**src/rtl/obstacle_spawner.sv**
```systemverilog
// Obstacle table for a lane game: timed spawns into free slots, downward motion on
// frame ticks, explicit retirement via kill, and lane anti-repeat near the top.
module obstacle_spawner #(
    parameter int NUM_OBS  = 4,
    parameter int Y_W      = 10,
    parameter int SCREEN_H = 480,
    parameter int BASE_GAP = 8,
    parameter int SPEED    = 2,
    parameter int MIN_SEP  = 64
) (
    input  logic                       clk,
    input  logic                       rst,
    input  logic [7:0]                 rnd,
    input  logic                       tick,
    input  logic                       enable,
    input  logic                       kill_valid,
    input  logic [$clog2(NUM_OBS)-1:0] kill_idx,
    output logic [NUM_OBS-1:0]         obs_active,
    output logic [3*NUM_OBS-1:0]       obs_lane,
    output logic [Y_W*NUM_OBS-1:0]     obs_y,
    output logic                       spawn_pulse,
    output logic                       drop_pulse,
    output logic [$clog2(NUM_OBS):0]   live_count
);

    localparam int IDX_W = $clog2(NUM_OBS);
    localparam int GAP_W = $clog2(BASE_GAP + 16);

    logic [NUM_OBS-1:0] active_q, active_n;
    logic [2:0]         lane_q [NUM_OBS];
    logic [2:0]         lane_n [NUM_OBS];
    logic [Y_W-1:0]     y_q    [NUM_OBS];
    logic [Y_W-1:0]     y_n    [NUM_OBS];
    logic [GAP_W-1:0]   gap_q, gap_n;
    logic [2:0]         last_lane_q, last_lane_n;
    logic [IDX_W-1:0]   last_idx_q, last_idx_n;
    logic               last_valid_q, last_valid_n;
    logic               spawn_n, drop_n;
    logic [IDX_W:0]     live_n;

    logic               advance;
    logic [NUM_OBS-1:0] kill_mask, free_mask;
    logic               found;
    logic [IDX_W-1:0]   sel;
    logic [2:0]         cand_lane;
    logic [Y_W:0]       ysum;
    logic               unused_rnd;

    assign unused_rnd = rnd[3];

    always_ff @(posedge clk) begin
        if (rst) begin
            active_q     <= '0;
            lane_q       <= '{default: '0};
            y_q          <= '{default: '0};
            gap_q        <= GAP_W'(BASE_GAP);
            last_lane_q  <= '0;
            last_idx_q   <= '0;
            last_valid_q <= 1'b0;
            spawn_pulse  <= 1'b0;
            drop_pulse   <= 1'b0;
            live_count   <= '0;
        end else begin
            active_q     <= active_n;
            lane_q       <= lane_n;
            y_q          <= y_n;
            gap_q        <= gap_n;
            last_lane_q  <= last_lane_n;
            last_idx_q   <= last_idx_n;
            last_valid_q <= last_valid_n;
            spawn_pulse  <= spawn_n;
            drop_pulse   <= drop_n;
            live_count   <= live_n;
        end
    end

    // Slot selection uses pre-event occupancy; a slot killed this cycle is masked out.
    always_comb begin
        advance   = tick & enable;
        kill_mask = '0;
        found     = 1'b0;
        sel       = '0;
        for (int unsigned i = 0; i < NUM_OBS; i++) begin
            if (kill_valid && (IDX_W'(i) == kill_idx)) kill_mask[i] = 1'b1;
        end
        free_mask = ~active_q & ~kill_mask;
        for (int unsigned i = 0; i < NUM_OBS; i++) begin
            if (free_mask[i] && !found) begin
                found = 1'b1;
                sel   = IDX_W'(i);
            end
        end
        cand_lane = rnd[2:0];
        if (last_valid_q && (rnd[2:0] == last_lane_q) && active_q[last_idx_q]
            && (y_q[last_idx_q] < Y_W'(MIN_SEP)))
            cand_lane = rnd[2:0] + 3'd1;
    end

    always_comb begin
        active_n     = active_q;
        lane_n       = lane_q;
        y_n          = y_q;
        gap_n        = gap_q;
        last_lane_n  = last_lane_q;
        last_idx_n   = last_idx_q;
        last_valid_n = last_valid_q;
        spawn_n      = 1'b0;
        drop_n       = 1'b0;
        ysum         = '0;
        if (advance) begin
            for (int unsigned i = 0; i < NUM_OBS; i++) begin
                if (active_q[i]) begin
                    ysum = {1'b0, y_q[i]} + (Y_W+1)'(SPEED);
                    if (ysum >= (Y_W+1)'(SCREEN_H)) begin
                        active_n[i] = 1'b0;
                        y_n[i]      = '0;
                    end else begin
                        y_n[i] = ysum[Y_W-1:0];
                    end
                end
            end
            if (gap_q != '0) begin
                gap_n = gap_q - GAP_W'(1);
            end else begin
                gap_n = GAP_W'(BASE_GAP) + GAP_W'(rnd[7:4]);
                if (found) begin
                    active_n[sel] = 1'b1;
                    y_n[sel]      = '0;
                    lane_n[sel]   = cand_lane;
                    last_lane_n   = cand_lane;
                    last_idx_n    = sel;
                    last_valid_n  = 1'b1;
                    spawn_n       = 1'b1;
                end else begin
                    drop_n = 1'b1;
                end
            end
        end
        for (int unsigned i = 0; i < NUM_OBS; i++) begin
            if (kill_mask[i]) begin
                active_n[i] = 1'b0;
                y_n[i]      = '0;
            end
        end
    end

    always_comb begin
        live_n = '0;
        for (int unsigned i = 0; i < NUM_OBS; i++)
            live_n = live_n + (IDX_W+1)'(active_n[i]);
    end

    always_comb begin
        obs_active = active_q;
        obs_lane   = '0;
        obs_y      = '0;
        for (int unsigned i = 0; i < NUM_OBS; i++) begin
            obs_lane[3*i +: 3]   = lane_q[i];
            obs_y[Y_W*i +: Y_W]  = y_q[i];
        end
    end

endmodule

```
**config.mk**
```make
export PLATFORM = asap7
export DESIGN_NAME = obstacle_spawner
export DESIGN_NICKNAME = d
export VERILOG_FILES = /design/src/rtl/obstacle_spawner.sv
export SDC_FILE = /design/constraint.sdc
export NUM_CORES = 1
export LEC_CHECK = 0
export BUFFER_PORTS_ARGS = -buffer_cell BUFx2_ASAP7_75t_R
export CAP_MARGIN = 25
export CORE_MARGIN = 1
export CORE_UTILIZATION = 56
export CORNER = BC
export DETAILED_ROUTE_END_ITERATION = 10
export GPL_TIMING_DRIVEN = 0
export PLACE_DENSITY = 0.81
export SETUP_SLACK_MARGIN = 50.0
export SYNTH_ARGS = -nofsm -noshare
export SYNTH_HDL_FRONTEND = slang
export SYNTH_SLANG_ARGS = --single-unit
```
**constraint.sdc**
```tcl
# times in ps, capacitances in fF
create_clock -name clk -period 380 [get_ports clk]
set_input_delay 38 -clock clk [delete_from_list [all_inputs] [get_ports clk]]
set_output_delay 38 -clock clk [all_outputs]
set_load 0.5 [all_outputs]
```
# Word level (Yosys, flattened, before mapping)
# Cells that the tools add are included.
# totals
register_bits	72
in_bits	15
out_inout_bits	61
elab_cells	135
# op_classes
n_addsub	10
magnitude_cmp	11
eq_ne	4
n_mux	60
n_bitwise	11
n_reduce_logical	23
# op_table
cell	n
10-bit 2-to-1 mux	15
40-bit 2-to-1 mux	2
10-bit by 2-bit adder with 11-bit output, second input constant	4
11-bit by 9-bit >= comparator with 1-bit output, second input constant	4
40-bit AND	1
40-bit inverter	1
1-bit 2-to-1 mux	29
10-bit binary-select mux with 2-bit select	1
10-bit demux with 2-bit select	1
12-bit bitwise mux	1
1-bit logical AND	12
4-bit 2-to-1 mux	3
10-bit by 7-bit < comparator with 1-bit output, second input constant	1
4-bit inverter	2
2-bit OR reduction	4
3-bit demux with 2-bit select	1
3-bit >= comparator, second input constant	2
2-bit by 3-bit < comparator with 1-bit output, second input constant	2
3-bit 2-to-1 mux	2
2-bit inverter with 3-bit output	2
4-bit by 4-bit adder with 5-bit output, first input constant	1
5-bit 2-to-1 mux	1
5-bit nonzero test	1
5-bit by 1-bit subtractor with 5-bit output, second input constant	1
20 further kinds	25

# Depth between registers and ports, before layout
# Gate-level depths: netlist (run 1).
# logic_depth
word_depth	27
depth_mapped	10
ltp_nobuf	10

# Worst setup path before layout (run 1)
# OpenSTA, ideal clock, no wires.
# synth_timing
path_kind	flip-flop to flip-flop
from	reg gap_q[0]
to	reg live_count[0]
setup_time_ps	15.1
t_arrival_ps	262.0
required_ps	364.9
setup_slack_ps	103.0
stages_incl_launch_ff	10
n_path_buf	1
synth_period_minus_slack_ps	277.0
path_cell_list	DFFHQNx1 -> AND4x1 -> NAND2x1 -> OR3x1 -> BUFx3 -> AO32x1 -> FAx1 -> INVx1 -> AND3x1 -> OA21x2
# synth_between
elab_chain_cells	7
elab_cells_between_ends	10
cone_classes	3 x add/sub; 6 x mux; 1 x reduce/logical
# synth_rtl
element	line	source
start, declared	34	logic [GAP_W-1:0] gap_q, gap_n;
start signal, assigned	56	gap_q <= GAP_W'(BASE_GAP);
start signal, assigned	67	gap_q <= gap_n;
5-bit nonzero test *	122	if (gap_q != '0) begin
4-bit 2-to-1 mux *	122	
4-bit 2-to-1 mux *	110	if (advance) begin
1-bit 2-to-1 mux	140	if (kill_mask[i]) begin
1-bit by 1-bit adder with 2-bit output	150	live_n = live_n + (IDX_W+1)'(active_n[i]);
2-bit by 1-bit adder with 3-bit output	150	
3-bit by 1-bit adder with 3-bit output *	150	
end signal, assigned	73	live_count <= live_n;
end, declared	23	output logic [$clog2(NUM_OBS):0] live_count
# Mark *: on every way between the ends. The rest lies on a longest branch, timed or not.
# A chain may end at the register's enable or synchronous reset.

# Final worst setup path (run 1)
# layout_timing
from	reg gap_q[0]
to	reg live_count[1]
# The elaborated chain is that of the path after synthesis.

==> impl_metrics.yaml, run 1 <==
synthesis:
  synth_area_leaders: "DFFHQNx1 (41%), INVx1 (6.6%), NAND2x1 (6.1%)"
  ys_ff_latch: 72
  synth_fp_nets: 434
  syn_avg_cell_area_um2: 0.123
  yosysMostFrequentCell: "INVx1"
  ys_warn_count: 1
  synth-adder-area-share_pct: 0.397
  synth_comb_area_leader: "simple AND/OR/NAND/NOR gates"
  synthArstFlopShare_pct: 0
  ys.flop_type: "DFFHQNx1"
  synth_cells: 418
  synth_simple_gate_area_share_pct: 29.3
  netlist.area_leader.share_pct: 40.8
  synthXorXnorAreaFrac_pct: 4.37
  synth.lib_cells_used.distinct: 34
  synth_compound_area_share_pct: 16.4
  seq_area_frac_synth_pct: 40.8
  synth.largest_area_cell: "DFFHQNx1"
  netlist_area_um2: 51.4
  yosys-top-cells-count: "INVx1 (78), DFFHQNx1 (72), NAND2x1 (36)"
floorplanning:
  row_count: 35
  coreArea_um2: 89.8
  start_util_pct: 57.2
  dieArea_um2: 134
  die_x_um: 11.6
  num_io_pins: 76
  dieHeight_um: 11.6
clock_network:
  numCtsBuffers: 9
  cts_resized: 0
  clk_path_buf_depth: 2
  h-tree-depth: 3
  cts_sinks: 72
  cts_setup_buffers: 0
  clkTransAtPathRegs_ps: 28
  cts_hold_repair.buffers: 0
  cts_tree: "built"
  insertion_delay_ps: 48
  root_buffer: "BUFx2"
setup_path:
  crit_cells: 9
  start_kind: "flop"
  path_class: "flop to flop"
  max_stage_delay_ps: 52
  critPathMaxFanout: 10
  r2r_cells: 9
  endpoint_kind: "flop"
  critPathSlowestCell: "DFFHQNx1"
  critPathArrivalTime_ps: 334
  crit_family: "simple AND/OR/NAND/NOR gates"
  critPathRequiredTime_ps: 415
  crit_chain: "AND4x1 > NAND2x1 > OR3x1 > BUFx3 > AO32x1 > FAx1 > AND2x2 > AO21x1 > AOI21x1"
  critical_path_buf_inv_count: 1
placement:
  placed_area_um2: 58.7
  io_buffers: 72
  hpwl_um: 746
  routabilityCongestion: 0.538
sta:
  fin_tns_setup_ps: 0
  drv_slew: 0
  max_freq_mhz: 3350
  tightest_slew_ps: 57.3
  rsz0062_at_grt: "false"
  period_share_pct: 78.6
  maxSlewHeadroom_pct: 82.1
  setup_viol: 0
  finalCriticalPeriod_ps: 299
  hold_viol: 0
  fin_skew_ps: 4.53
global_route:
  grt_max_degree: 13
  grt_pass1_vias: 3511
  grt_pass1_wl_um: 1560
  grtUsageTotal_pct: 8.81
  grt_overflow: 0
drt:
  ant_nets: 0
  vias_per_cell: 6.56
  drc: 0
  first_iter_violations: 88
  dr.pass1.iters: 2
  vias: 3780
  routed_wl_um: 964
  routedWlPerCell_um: 1.67
power_and_ir_drop:
  p_leak_uw: 0.0399
  power.share.clock_pct: 39.2
  internal_power_uw: 418
  power.share.sequential_pct: 53.0
  net-switching-power_uw: 132
  pwr-share-comb_pct: 7.8
  p_per_area_mw_per_mm2: 9070
  peakVddDrop_uv: 4610
  swShare_pct: 24.0
finish:
  antennaDiodeCount: 0
  synthToLayoutAreaGrowth_pct: 17.8
  drive_gt1_share_pct: 37.4
  layout.nets: 517
  fill_cells: 482
  stdcell_area_um2: 60.6
run_status:
  status: "finished, final reports clean"
hold_path:
  min_path_type: "primary input to flop"
  hold_depth: 3
job:
  maxCapViolations: 0
[layout by cell type, fill, tap and decap left out, drive strengths merged]
cell type / instances
AND2: 25
AND3: 35
AND4: 9
AND5: 4
AO21: 24
AO32: 1
AOI21: 9
AOI211: 2
BUF: 96
DFFHQN: 72
FA: 1
INV: 83
NAND2: 36
NAND3: 1
NOR2: 6
NOR3: 1
OA21: 21
OA211: 11
OA31: 2
OAI21: 7
OAI22: 1
OR2: 8
OR3: 24
OR4: 11
OR5: 2
XNOR2: 9
XOR2: 5
[worst paths after layout]
check                             end  slack [ps]                   start
max          live_count[1]$_SDFF_PP0_          81   gap_q[0]$_SDFFE_PP0P_
min reg2reg    obs_y[20]$_SDFFE_PP0P_          45  obs_y[20]$_SDFFE_PP0P_
max reg2reg  live_count[1]$_SDFF_PP0_          81   gap_q[0]$_SDFFE_PP0P_
min             gap_q[4]$_SDFFE_PP0P_           9                  rnd[7]
[sequential cells by signal, summed over array words and instances, names as in the netlist]
| signal | flops |
|---|---|
| last_valid_q | 1 |
| obs_active | 4 |
| last_idx_q | 2 |
| gap_q | 5 |
| obs_y | 40 |
| last_lane_q | 3 |
| live_count | 3 |
| drop_pulse | 1 |
| spawn_pulse | 1 |
| obs_lane | 12 |
[layer usage]
layer | GRT usage, % | vias up | routed length (um)
M1 | - | 1545 | -
M2 | 19.1 | 1984 | 370
M3 | 17.6 | 193 | 461
M4 | 3.36 | 58 | 86
M5 | 3.08 | 0 | 45
M6 | 0 | 0 | 0
M7 | 0 | - | 0
[tightest hold or removal path, stage by stage]
cell	delay, ps
BUFx2	11
NAND2x1	10
AOI21x1	9
[logic make-up (layout without fill, tap and decap cells)]
group / after synthesis / after routing
buf+inv: 91 / 179
xor+xnor: 14 / 14
simple gates: 162 / 162
fa+ha+maj: 1 / 1
compound gates: 78 / 78
flops: 72 / 72
[through the flow]
stage	cells	power (uW)	hold slack [ps]	worst slack (ps)	utilization (%)
2_1_floorplan	418	336	41.7	103	-
5_1_grt	576	560	7.19	71.9	67.4
3_3_place_gp	560	345	44.0	82.4	65.4
4_1_cts	576	550	7.46	82.5	67.4
6_report	576	549	8.53	81.1	67.4
3_5_place_dp	560	345	44.0	78.7	65.4
[power groups by stage]
stage / registers [uW] / clock network [uW] / logic [uW]
CTS: 291 / 216 / 42.6
global placement: 303 / 0 / 42.2
finish: 291 / 216 / 42.7
floorplan: 302 / 0 / 33.9
global route: 291 / 224 / 44.5
detailed placement: 303 / 0 / 42.4
[final cells by class]
class	count	area, um^2	share of cell area [%]
multi-input cells	255	26.0	42.9
flip-flops and latches	72	21.0	34.7
repair buffers	72	5.25	8.67
inverters	80	3.53	5.83
well taps	70	2.04	3.37
clock buffers	13	1.63	2.70
plain buffers	11	0.933	1.54
clock inverters	3	0.219	0.361
(Power assumes the default switching activity.)
==> inputs of run 2 (changes only) <==
--- a/config.mk
+++ b/config.mk
@@ -5,14 +5,15 @@
 export SDC_FILE = /design/constraint.sdc
 export NUM_CORES = 1
 export LEC_CHECK = 0
+export ABC_AREA = 1
 export BUFFER_PORTS_ARGS = -buffer_cell BUFx2_ASAP7_75t_R
 export CAP_MARGIN = 25
 export CORE_MARGIN = 1
-export CORE_UTILIZATION = 56
+export CORE_UTILIZATION = 57
 export CORNER = BC
 export DETAILED_ROUTE_END_ITERATION = 10
 export GPL_TIMING_DRIVEN = 0
-export PLACE_DENSITY = 0.81
+export PLACE_DENSITY = 0.82
 export SETUP_SLACK_MARGIN = 50.0
 export SYNTH_ARGS = -nofsm -noshare
 export SYNTH_HDL_FRONTEND = slang
==> constraint.sdc (replaced) <==
# times in ps, capacitances in fF
create_clock -name clk -period 290 [get_ports clk]
set_input_delay 29 -clock clk [delete_from_list [all_inputs] [get_ports clk]]
set_output_delay 29 -clock clk [all_outputs]
set_load 0.5 [all_outputs]
==> run 2 against run 1 <==
Compared with the run above:
- hold slack worse by 4.9 ps
- clock power increased by 52%
- highest routed layer unchanged
- combinational power grew 62%
==> impl_metrics.yaml, run 2 <==
run_status:
  status: "finished, final reports clean"
synthesis:
  synth.largest_area_cell: "DFFHQNx1"
  synth_area_leaders: "DFFHQNx1 (37%), NOR2x1 (9.7%), INVx1 (7.3%)"
  syn_avg_cell_area_um2: 0.123
  yosys-top-cells-count: "INVx1 (95), DFFHQNx1 (72), NOR2x1 (63)"
  yosysMostFrequentCell: "INVx1"
  synth_cells: 461
  synth_compound_area_share_pct: 15.9
  seq_area_frac_synth_pct: 36.9
  synth-adder-area-share_pct: 0.359
  synth_simple_gate_area_share_pct: 30.5
  ys_ff_latch: 72
  ys_warn_count: 1
  synth.lib_cells_used.distinct: 32
  synth_fp_nets: 477
  netlist_area_um2: 56.9
  synthXorXnorAreaFrac_pct: 7.33
  synth_comb_area_leader: "simple AND/OR/NAND/NOR gates"
  synthArstFlopShare_pct: 0
  netlist.area_leader.share_pct: 36.9
  ys.flop_type: "DFFHQNx1"
finish:
  synthToLayoutAreaGrowth_pct: 20.3
  largest_reg_flops: 40
  multi_input_area_um2: 31.0
  final_cell_mix: "INVx1 (93), BUFx2 (90), DFFHQNx1 (71), NOR2x1 (63), AOI21x1 (29)"
  stdcell_area_um2: 68.4
  drive_gt1_share_pct: 34.4
  layout_commonest_cell: "INVx1"
  fin_util_pct: 70.8
  final_cell_count_no_fill: 639
  seq_area_um2: 21.0
  fill_cells: 485
  antennaDiodeCount: 0
  layout.nets: 579
drt:
  dr.pass1.iters: 3
  vias: 3850
  vias_per_cell: 6.03
  routed_wl_um: 986
  drc: 0
  ant_nets: 0
  routedWlPerCell_um: 1.54
  first_iter_violations: 20
clock_network:
  h-tree-depth: 3
  clkTransAtPathRegs_ps: 28
  cts_sinks: 72
  clk_path_buf_depth: 2
  root_buffer: "BUFx2"
  cts_tree: "built"
  insertion_delay_ps: 47
  numCtsBuffers: 9
placement:
  placed_area_um2: 64.3
  io_buffers: 73
  routabilityCongestion: 0.545
  hpwl_um: 787
  post-place-cells: 606
hold_path:
  min_path_type: "primary input to flop"
floorplanning:
  dieArea_um2: 144
  coreArea_um2: 96.6
  start_util_pct: 58.9
  row_count: 36
  die_x_um: 12.0
  dieHeight_um: 12.0
  num_io_pins: 76
global_route:
  grt_max_degree: 13
  grtUsageTotal_pct: 8.64
  grt_overflow: 0
  grt_pass1_wl_um: 1680
  grt_pass1_vias: 3881
setup_path:
  path_class: "flop to flop"
  endpoint_kind: "flop"
  critPathArrivalTime_ps: 284
  critPathRequiredTime_ps: 325
  critPathMaxFanout: 4
  start_kind: "flop"
sta:
  drv_slew: 0
  setup_viol: 0
  maxSlewHeadroom_pct: 76.0
  tightest_slew_ps: 76.7
  fin_skew_ps: 4.42
  finalCriticalPeriod_ps: 248
  period_share_pct: 85.7
  fin_tns_setup_ps: 0
  rsz0062_at_grt: "true"
  max_freq_mhz: 4020
  hold_viol: 0
power_and_ir_drop:
  p_per_area_mw_per_mm2: 11400
  finalPower_uw: 778
  peakVddDrop_uv: 6170
  p_leak_uw: 0.0446
job:
  maxCapViolations: 0
## run 2: per-layer routing
| layer | wire length [um] | track usage (%) | part of all wire, % |
|---|---|---|---|
| M2 | 367 | 17.7 | 37 |
| M3 | 512 | 18.3 | 52 |
| M4 | 72 | 3.39 | 7.3 |
| M5 | 33 | 2.47 | 3.3 |
| M6 | 0 | 0 | 0 |
| M7 | 0 | 0 | 0 |
## run 2: kinds of logic (layout without fill, tap and decap cells)
| group | Yosys count | after routing |
|---|---|---|
| AOI/OAI and AO/OA | 84 | 84 |
| xor gates and xnor gates | 26 | 26 |
| adders and majority gates | 1 | 1 |
| buffers and inverters | 108 | 214 |
| DFF | 72 | 72 |
| and+or+nand+nor | 170 | 170 |
## run 2: worst max-delay path, cell delays in order (launching register included)
cell and delay (ps):
DFFHQNx1 47, NAND2x2 17, NOR2x2 14, NAND3x2 18, NOR2x1 12, INVx2 9, NOR2x2 10, OAI21x1 15
FAx1 41, INVx1 16, NOR2x1 17, NAND2x1 10, AOI21x1 8
## run 2: cell type report
cell class | instances | share of cell area [%]
Buffer | 7 | 0.810
Clock buffer | 14 | 3.09
Clock inverter | 1 | 0.149
Inverter | 101 | 6.74
Multi-Input combinational cell | 281 | 45.4
Sequential cell | 72 | 30.7
Tap cell | 72 | 3.07
Timing Repair Buffer | 91 | 10.0
## run 2: what timing repair did
item | in CTS | in global routing
resized for setup | 6 | 2
setup buffers | 11 | 5
pin swaps | 10 | 5
gates cloned | 0 | 0
hold buffers | 1 | 1
setup endpoints to repair | 3 | 3
endpoints found under the hold margin | 1 | 1
## run 2: report_power, final
part           internal [uW]  switching (uW)  total [uW]
clock network            191             138         329
logic                   26.6            42.6        69.2
registers                377            2.92         380
## run 2: path summary, 6_finish.rpt
kind | start | endpoint | slack [ps] | depth (start not counted)
max reg2reg | gap_q[2]$_SDFFE_PP0P_ | live_count[1]$_SDFF_PP0_ | 42 | 12
min reg2reg | obs_y[20]$_SDFFE_PP0P_ | obs_y[20]$_SDFFE_PP0P_ | 38 | 1
min | rnd[4] | gap_q[0]$_SDFFE_PP0P_ | 4 | 4
max | gap_q[2]$_SDFFE_PP0P_ | live_count[1]$_SDFF_PP0_ | 42 | 12
## run 2: through the flow
step / hold slack, ps / setup WS, ps
after floorplan: 35.9 / 35.1
after CTS: 0.0775 / 42.0
after global placement: 37.0 / 8.02
final: 3.64 / 41.5
after global routing: 1.07 / 29.3
after detailed placement: 37.0 / 4.04
==> inputs of run 3 (changes only) <==
--- a/config.mk
+++ b/config.mk
@@ -9,11 +9,11 @@
 export BUFFER_PORTS_ARGS = -buffer_cell BUFx2_ASAP7_75t_R
 export CAP_MARGIN = 25
 export CORE_MARGIN = 1
-export CORE_UTILIZATION = 57
+export CORE_UTILIZATION = 50
 export CORNER = BC
 export DETAILED_ROUTE_END_ITERATION = 10
 export GPL_TIMING_DRIVEN = 0
-export PLACE_DENSITY = 0.82
+export PLACE_DENSITY = 0.74
 export SETUP_SLACK_MARGIN = 50.0
 export SYNTH_ARGS = -nofsm -noshare
 export SYNTH_HDL_FRONTEND = slang
==> run 3 against run 2 <==
Compared with the run above:
- non-clock buffer count rose by 5
- global-route usage down 0.74 points
- hold slack improved by 2.5 ps
- clock power decreased by 17%
- sequential share of layout area about the same
- count of clock-buffer cells in the layout is 2 lower
- die area is 12% higher
- wire length grew 1.9%
- setup slack improved by 8.9 ps
==> impl_metrics.yaml, run 3 (synthesis results as in run 2) <==
sta:
  fin_skew_ps: 2.55
  layout_setup_ws_ps: 50.4
  max_freq_mhz: 4170
  maxSlewHeadroom_pct: 75.6
  finalCriticalPeriod_ps: 240
  tightest_slew_ps: 78.1
  period_share_pct: 82.6
  drv_slew: 0
  setup_viol: 0
  worst_hold_slack_ps: 6.11
  fin_tns_setup_ps: 0
  hold_viol: 0
  rsz0062_at_grt: "true"
global_route:
  grtUsageTotal_pct: 7.89
  grt_util_m2_pct: 16.7
  grt_use_m4_pct: 3.26
  grt_pass1_vias: 3817
  grt_most_used_layer: "M2"
  grt_max_degree: 13
  grt_pass1_wl_um: 1670
  grt_overflow: 0
  gr-usage-m3_pct: 15.5
hold_path:
  min-delay-start: "rst"
  hold_depth: 3
  min_to: "obs_y[19]$_SDFFE_PP0P_"
  min_path_type: "primary input to flop"
finish:
  stdcell_area_um2: 68.5
  drive_gt1_share_pct: 34.7
  synthToLayoutAreaGrowth_pct: 20.4
  largest_reg_flops: 40
  layout.nets: 584
  antennaDiodeCount: 0
  layout_commonest_cell: "INVx1"
  final_cell_mix: "INVx1 (94), BUFx2 (81), DFFHQNx1 (71), NOR2x1 (63)"
floorplanning:
  start_util_pct: 50.8
  dieArea_um2: 160
  die_x_um: 12.7
  dieHeight_um: 12.7
  num_io_pins: 76
  coreArea_um2: 112
  row_count: 39
setup_path:
  endpoint_kind: "flop"
  r2r-start: "obs_y[32]$_SDFFE_PP0P_"
  worstReg2RegEnd: "live_count[1]$_SDFF_PP0_"
  start_kind: "flop"
  critPathRequiredTime_ps: 326
  path_class: "flop to flop"
  critPathMaxFanout: 4
  rrSetupSlack_ps: 50
  r2r_cells: 12
  critPathArrivalTime_ps: 275
drt:
  dr.pass1.iters: 4
  vias_per_cell: 5.82
  drc: 0
  vias: 3792
  routed_wl_um: 1010
  first_iter_violations: 73
  routedWlPerCell_um: 1.54
  ant_nets: 0
clock_network:
  root_buffer: "BUFx4"
  clk_path_buf_depth: 2
  h-tree-depth: 3
  clkTransAtPathRegs_ps: 18
  numCtsBuffers: 9
  cts_sinks: 72
  insertion_delay_ps: 47
  cts_tree: "built"
power_and_ir_drop:
  p_per_area_mw_per_mm2: 10600
  p_leak_uw: 0.0446
  peakVddDrop_uv: 5750
job:
  maxCapViolations: 0
placement:
  placed_area_um2: 64.5
  io_buffers: 73
  routabilityCongestion: 0.542
  pre_cts_ws_ps: 7.47
  hpwl_um: 800
run_status:
  status: "finished, final reports clean"
## run 3: worst max-delay path by stage
stage          cells after the start                    from  slack, ps                        to
2_1_floorplan                     11   gap_q[2]$_SDFFE_PP0P_         35  live_count[2]$_SDFF_PP0_
3_3_place_gp                      13             kill_idx[1]          9  live_count[2]$_SDFF_PP0_
3_5_place_dp                      13             kill_idx[1]          7  live_count[2]$_SDFF_PP0_
4_1_cts                           11   gap_q[2]$_SDFFE_PP0P_         50  live_count[1]$_SDFF_PP0_
5_1_grt                           12  obs_y[32]$_SDFFE_PP0P_         40  live_count[1]$_SDFF_PP0_
6_report                          12  obs_y[32]$_SDFFE_PP0P_         50  live_count[1]$_SDFF_PP0_
## run 3: report_power, final
part           total, uW  switching (uW)  internal (uW)
clock network        274             138            136
logic               71.3            42.8           28.5
registers            381            3.00            378
## run 3: repair_timing
item	4_1_cts	5_1_grt
setup buffers	11	10
gates resized for setup	4	1
hold buffers	0	2
endpoints found under the setup margin	3	2
pin swaps	6	11
endpoints found under the hold margin	0	2
## run 3: stage by stage
| stage | power [uW] | std cells | utilization, % |
|---|---|---|---|
| 3_5_place_dp | 461 | 612 | 57.6 |
| 6_report | 726 | 651 | 61.1 |
| 2_1_floorplan | 449 | 461 | - |
| 3_3_place_gp | 460 | 612 | 57.6 |
| 5_1_grt | 744 | 651 | 61.1 |
| 4_1_cts | 726 | 639 | 60.2 |
## run 3: final cells by class
cell class / count / area, um^2
timing repair buffer: 96 / 7.30
buffer: 7 / 0.554
multi-input combinational: 281 / 31.0
clock buffer: 12 / 1.50
tap: 78 / 2.27
sequential: 72 / 21.0
fill: 628 / 43.5
clock inverter: 4 / 0.292
inverter: 101 / 4.59
## run 3: per-layer routing
metal,up-vias,routed length (um)
M4,49,81
M5,0,40
M3,161,481
M7,-,0
M1,1637,-
M6,0,0
M2,1945,402
## run 3: worst max-delay path: stages (launching register included)
cell	delay (ps)
DFFHQNx1	37
INVx1	13
NAND2x1	15
NOR2x1	13
AO21x1	18
AO21x1	20
AOI21x1	12
OAI21x1	13
FAx1	37
INVx1	16
BUFx3	16
OAI21x1	7
AOI21x1	9
